## config.mk

```make
export PLATFORM = asap7
export DESIGN_NAME = fpmul_arb
export DESIGN_NICKNAME = d
export VERILOG_FILES = /design/src/rtl/fpmul_arb.sv
export SDC_FILE = /design/constraint.sdc
export NUM_CORES = 1
export LEC_CHECK = 0
export ABC_AREA = 1
export BUFFER_PORTS_ARGS = -buffer_cell BUFx2_ASAP7_75t_R
export CORE_AREA = 1.2 1.2 25.8 44.4
export CORNER = WC
export CTS_CLUSTER_DIAMETER = 15
export DETAILED_ROUTE_END_ITERATION = 16
export DIE_AREA = 0 0 27 45.6
export GPL_TIMING_DRIVEN = 0
export PLACE_DENSITY_LB_ADDON = 0.08
export SYNTH_ARGS = -nofsm -noshare
export SYNTH_HDL_FRONTEND = slang
export SYNTH_SLANG_ARGS = --single-unit
export TNS_END_PERCENT = 5
```

## constraint.sdc

```tcl
# times in ps, capacitances in fF
create_clock -name clk -period 520 [get_ports clk]
set_clock_uncertainty 5 [all_clocks]
set_input_delay 104 -clock clk [delete_from_list [all_inputs] [get_ports clk]]
set_output_delay 104 -clock clk [all_outputs]
set_load 0.5 [all_outputs]
```

## src/rtl/fpmul_arb.sv

```systemverilog
// Shares one fixed-latency 3-operand fpmul between two requesters: one holding register per
// requester, round-robin issue, and a tag pipe that routes each result back to its owner.
module fpmul_arb #(
    parameter int unsigned LAT = 9,
    parameter int unsigned CW  = 4,
    localparam int unsigned DW = 64
) (
    input  logic          clk,
    input  logic          rst,
    input  logic          p0_pushin,
    input  logic [DW-1:0] p0_a,
    input  logic [DW-1:0] p0_b,
    input  logic [DW-1:0] p0_c,
    output logic          p0_full,
    output logic          p0_pushout,
    output logic [DW-1:0] p0_r,
    input  logic          p1_pushin,
    input  logic [DW-1:0] p1_a,
    input  logic [DW-1:0] p1_b,
    input  logic [DW-1:0] p1_c,
    output logic          p1_full,
    output logic          p1_pushout,
    output logic [DW-1:0] p1_r,
    output logic          mul_pushin,
    output logic [DW-1:0] mul_a,
    output logic [DW-1:0] mul_b,
    output logic [DW-1:0] mul_c,
    input  logic          mul_pushout,
    input  logic [DW-1:0] mul_r,
    output logic [CW-1:0] p0_inflight,
    output logic [CW-1:0] p1_inflight,
    output logic          busy,
    output logic          err
);

    logic          hold0_v, hold1_v, hold0_v_n, hold1_v_n;
    logic [DW-1:0] h0_a, h0_b, h0_c, h0_a_n, h0_b_n, h0_c_n;
    logic [DW-1:0] h1_a, h1_b, h1_c, h1_a_n, h1_b_n, h1_c_n;
    logic          rr, rr_n;
    logic          mul_own, mul_own_n;
    logic [LAT-1:0] tag_v, tag_v_n, tag_o, tag_o_n;
    logic          mul_pushin_n, p0_pushout_n, p1_pushout_n, busy_n, err_n;
    logic [DW-1:0] mul_a_n, mul_b_n, mul_c_n, p0_r_n, p1_r_n;
    logic [CW-1:0] p0_inflight_n, p1_inflight_n;
    logic          issue_c, win_c, ret_c, own_c;

    assign p0_full = hold0_v;
    assign p1_full = hold1_v;

    // Next-state: arbitration, capture, tag shift and result routing.
    always_comb begin
        hold0_v_n     = hold0_v;
        hold1_v_n     = hold1_v;
        h0_a_n        = h0_a;
        h0_b_n        = h0_b;
        h0_c_n        = h0_c;
        h1_a_n        = h1_a;
        h1_b_n        = h1_b;
        h1_c_n        = h1_c;
        rr_n          = rr;
        mul_own_n     = mul_own;
        mul_pushin_n  = 1'b0;
        mul_a_n       = mul_a;
        mul_b_n       = mul_b;
        mul_c_n       = mul_c;
        p0_pushout_n  = 1'b0;
        p1_pushout_n  = 1'b0;
        p0_r_n        = p0_r;
        p1_r_n        = p1_r;

        // On a tie the requester that did not win last time goes first.
        issue_c = hold0_v | hold1_v;
        win_c   = (hold0_v & hold1_v) ? ~rr : hold1_v;
        ret_c   = mul_pushout & tag_v[LAT-1];
        own_c   = tag_o[LAT-1];

        tag_v_n = {tag_v[LAT-2:0], mul_pushin};
        tag_o_n = {tag_o[LAT-2:0], mul_own};

        if (issue_c) begin
            mul_pushin_n = 1'b1;
            mul_own_n    = win_c;
            rr_n         = win_c;
            if (win_c) begin
                mul_a_n   = h1_a;
                mul_b_n   = h1_b;
                mul_c_n   = h1_c;
                hold1_v_n = 1'b0;
            end else begin
                mul_a_n   = h0_a;
                mul_b_n   = h0_b;
                mul_c_n   = h0_c;
                hold0_v_n = 1'b0;
            end
        end

        if (p0_pushin && !hold0_v) begin
            hold0_v_n = 1'b1;
            h0_a_n    = p0_a;
            h0_b_n    = p0_b;
            h0_c_n    = p0_c;
        end
        if (p1_pushin && !hold1_v) begin
            hold1_v_n = 1'b1;
            h1_a_n    = p1_a;
            h1_b_n    = p1_b;
            h1_c_n    = p1_c;
        end

        if (ret_c) begin
            if (own_c) begin
                p1_pushout_n = 1'b1;
                p1_r_n       = mul_r;
            end else begin
                p0_pushout_n = 1'b1;
                p0_r_n       = mul_r;
            end
        end

        p0_inflight_n = p0_inflight + CW'(issue_c & ~win_c) - CW'(ret_c & ~own_c);
        p1_inflight_n = p1_inflight + CW'(issue_c & win_c) - CW'(ret_c & own_c);

        // A result with no matching tag (or a tag with no result) is a protocol error.
        err_n  = err | (p0_pushin & hold0_v) | (p1_pushin & hold1_v)
               | (mul_pushout ^ tag_v[LAT-1]);
        busy_n = hold0_v_n | hold1_v_n | mul_pushin_n | (|tag_v_n);
    end

    always_ff @(posedge clk or negedge rst) begin
        if (!rst) begin
            hold0_v     <= 1'b0;
            hold1_v     <= 1'b0;
            h0_a        <= '0;
            h0_b        <= '0;
            h0_c        <= '0;
            h1_a        <= '0;
            h1_b        <= '0;
            h1_c        <= '0;
            rr          <= 1'b1;
            mul_own     <= 1'b0;
            tag_v       <= '0;
            tag_o       <= '0;
            mul_pushin  <= 1'b0;
            mul_a       <= '0;
            mul_b       <= '0;
            mul_c       <= '0;
            p0_pushout  <= 1'b0;
            p1_pushout  <= 1'b0;
            p0_r        <= '0;
            p1_r        <= '0;
            p0_inflight <= '0;
            p1_inflight <= '0;
            busy        <= 1'b0;
            err         <= 1'b0;
        end else begin
            hold0_v     <= hold0_v_n;
            hold1_v     <= hold1_v_n;
            h0_a        <= h0_a_n;
            h0_b        <= h0_b_n;
            h0_c        <= h0_c_n;
            h1_a        <= h1_a_n;
            h1_b        <= h1_b_n;
            h1_c        <= h1_c_n;
            rr          <= rr_n;
            mul_own     <= mul_own_n;
            tag_v       <= tag_v_n;
            tag_o       <= tag_o_n;
            mul_pushin  <= mul_pushin_n;
            mul_a       <= mul_a_n;
            mul_b       <= mul_b_n;
            mul_c       <= mul_c_n;
            p0_pushout  <= p0_pushout_n;
            p1_pushout  <= p1_pushout_n;
            p0_r        <= p0_r_n;
            p1_r        <= p1_r_n;
            p0_inflight <= p0_inflight_n;
            p1_inflight <= p1_inflight_n;
            busy        <= busy_n;
            err         <= err_n;
        end
    end

endmodule

```

==> out/metrics.cfg <==
[timing]
timing.fmax_mhz=2050
maxSlewViolCount=0
tightest_slew_ps=150
setup_violations=0
layout_setup_ws_ps=33.4
hold_viol=0
maxSlewHeadroom=0.532
period_share=0.936
min_period_ps=487
rsz0062_at_grt=no

[yosys]
yosysMostFrequentCell=INVx1
synth_cell_types=25
synth-seq-cells=739
synthArstFlopShare=1.00
ys.warnings.count=1
yosys-top-cells-count=INVx1 (745), DFFASRHQNx1 (739), AND3x1 (579)
syn_area_um2=472
synth_area_leader_cell=DFFASRHQNx1
yosysTopAreaCellShare=0.593
syn_inst=3190
netlist_top_cells_area=DFFASRHQNx1 (59%), AND3x1 (11%), AO21x1 (9.5%)
syn_avg_cell_area_um2=0.148
ys_seq_area_frac=0.593
ys.flop_type=DFFASRHQNx1

[placement]
dpl.hpwl_um=10700
gp_congestion=0.599
place.port_buffers=786
placed_area_um2=576
place_ws_ps=6.30

[cells_and_area]
drive_gt1_frac=0.248
fillCellCount=5957
antennaDiodeCount=0
layout.nets=5224
synthToLayoutAreaGrowth_pct=26.6
fin_area_um2=597

[clock_network]
clk_latency_ps=119
cts_setup_buffers=0
cts_num_sinks=739
cts_max_level=2
path_clk_slew_ps=25
numCtsBuffers=38
cts_tree=built
clk_path_buf_depth=3
root_buffer=BUFx16f

[min_path]
hold_depth=2
hold_path_class=in2reg

[floorplan]
initial_core_util=0.449
die_h_um=45.6
design.core.area_um2=1050
die_w_um=27
row_count=159
pin_count=788
die-area_um2=1230

[grt]
grt_first_pass_wirelength_um=19800
grt_overflow=0
grt_use_total=0.130
grt_max_degree=70
grt_pass1_vias=31500

[setup_path]
path_max_fanout=19
cp-start-kind=flop
required_ps=411
criticalPathCategory=reg2out
rr_worst_depth=6
critPathCaptureType=primary output
cp_data_arrival_time_ps=378

[route]
ant_nets=0
routed_wl_um=13800
vias=35800
drc_errors=0
first_pass_iters=4
drt-initial-drc-count=1080
wire_per_inst_um=2.69
avgViaCountPerCell=7.00

[power_and_ir_drop]
power_leakage_nw=5200
powerDensity_nw_per_um2=10500
vdd_ir_drop_max_mv=3.44

[run]
max_cap_violations=0

[run_status]
status=completed

final timing paths:
kind | startpoint | to | slack, ps
max | p0_full | p0_full | 33
min | mul_r[26] | p1_r[26] | 13
max reg2reg | tag_o[8] | p1_inflight[2] | 48
min reg2reg | tag_o[5] | tag_o[6] | 55
max in group asynchronous | rst | h1_b[62] | 81
min in group asynchronous | rst | mul_b[9] | 29
cell type report:
| cell class | instances | area [um^2] | share of cell area |
|---|---|---|---|
| flip-flops and latches | 739 | 280 | 0.469 |
| clock buffers | 51 | 18.9 | 0.0316 |
| inverters | 747 | 32.8 | 0.0548 |
| well taps | 318 | 9.27 | 0.0155 |
| multi-input cells | 1461 | 141 | 0.236 |
| plain buffers | 241 | 18.2 | 0.0305 |
| clock inverters | 17 | 1.87 | 0.00312 |
| tie cells | 739 | 32.3 | 0.0541 |
| repair buffers | 802 | 63.1 | 0.106 |
layout by cell type (no fill, tap or decap), drive strengths merged:
master	Yosys	final
XOR2	5	5
FA	2	2
AOI21	2	2
INV	747	762
AND2	69	69
XNOR2	3	3
AO21	514	514
OA21	1	1
NAND2	5	5
NAND3	7	7
TIEHI	1	739
OR3	1	1
NOR2	71	71
AND4	1	1
CKINVDC	0	2
NOR3	4	4
AND3	579	579
DFFASRHQN	739	739
OAI21	5	5
AO221	192	192
BUF	242	1094
critical path, cell delays in order (launching register included):
cell and delay, ps:
DFFASRHQNx1 118, BUFx4f 67, INVx1 38, BUFx2 36
timing repair:
action                                  CTS  global route
hold endpoints to repair                 18             0
hold buffers                              3             0
cloned                                    0             0
endpoints found under the setup margin    1             1
resized for setup                         1             2
power breakdown:
part           switching, mW  internal, mW
Combinational           1.42          1.27
Clock                  0.462         0.655
Sequential             0.210          2.23
Total                   2.09          4.16
routing by layer:
| layer | vias up | routed length (um) | GRT usage |
|---|---|---|---|
| M1 | 12700 | - | - |
| M2 | 20100 | 4730 | 0.296 |
| M3 | 2731 | 6280 | 0.248 |
| M4 | 323 | 2380 | 0.0760 |
| M5 | 4 | 362 | 0.0226 |
| M6 | 0 | 9 | 0.000801 |
| M7 | - | 0 | 0 |
through the flow:
stage,utilization,hold WS (ps),TNS (ps),power (mW),instances
6_report,0.568,13.1,0,6.25,5115
4_1_cts,0.568,1.59,0,6.27,5115
3_5_place_dp,0.548,63.1,0,5.16,5045
3_3_place_gp,0.542,62.7,-1463220,5.17,5032
2_1_floorplan,-,56.2,0,4.35,3928
5_1_grt,0.568,4.18,0,6.48,5115
cell families after synthesis:
kind of cell	share of synthesized area
compound gates	0.157
other cells	0.0000927
fa+ha+maj	0.000865
buf+inv	0.108
simple gates	0.138
xor+xnor	0.00272
flops	0.593
Note: power is estimated with default switching activity, not from simulation.
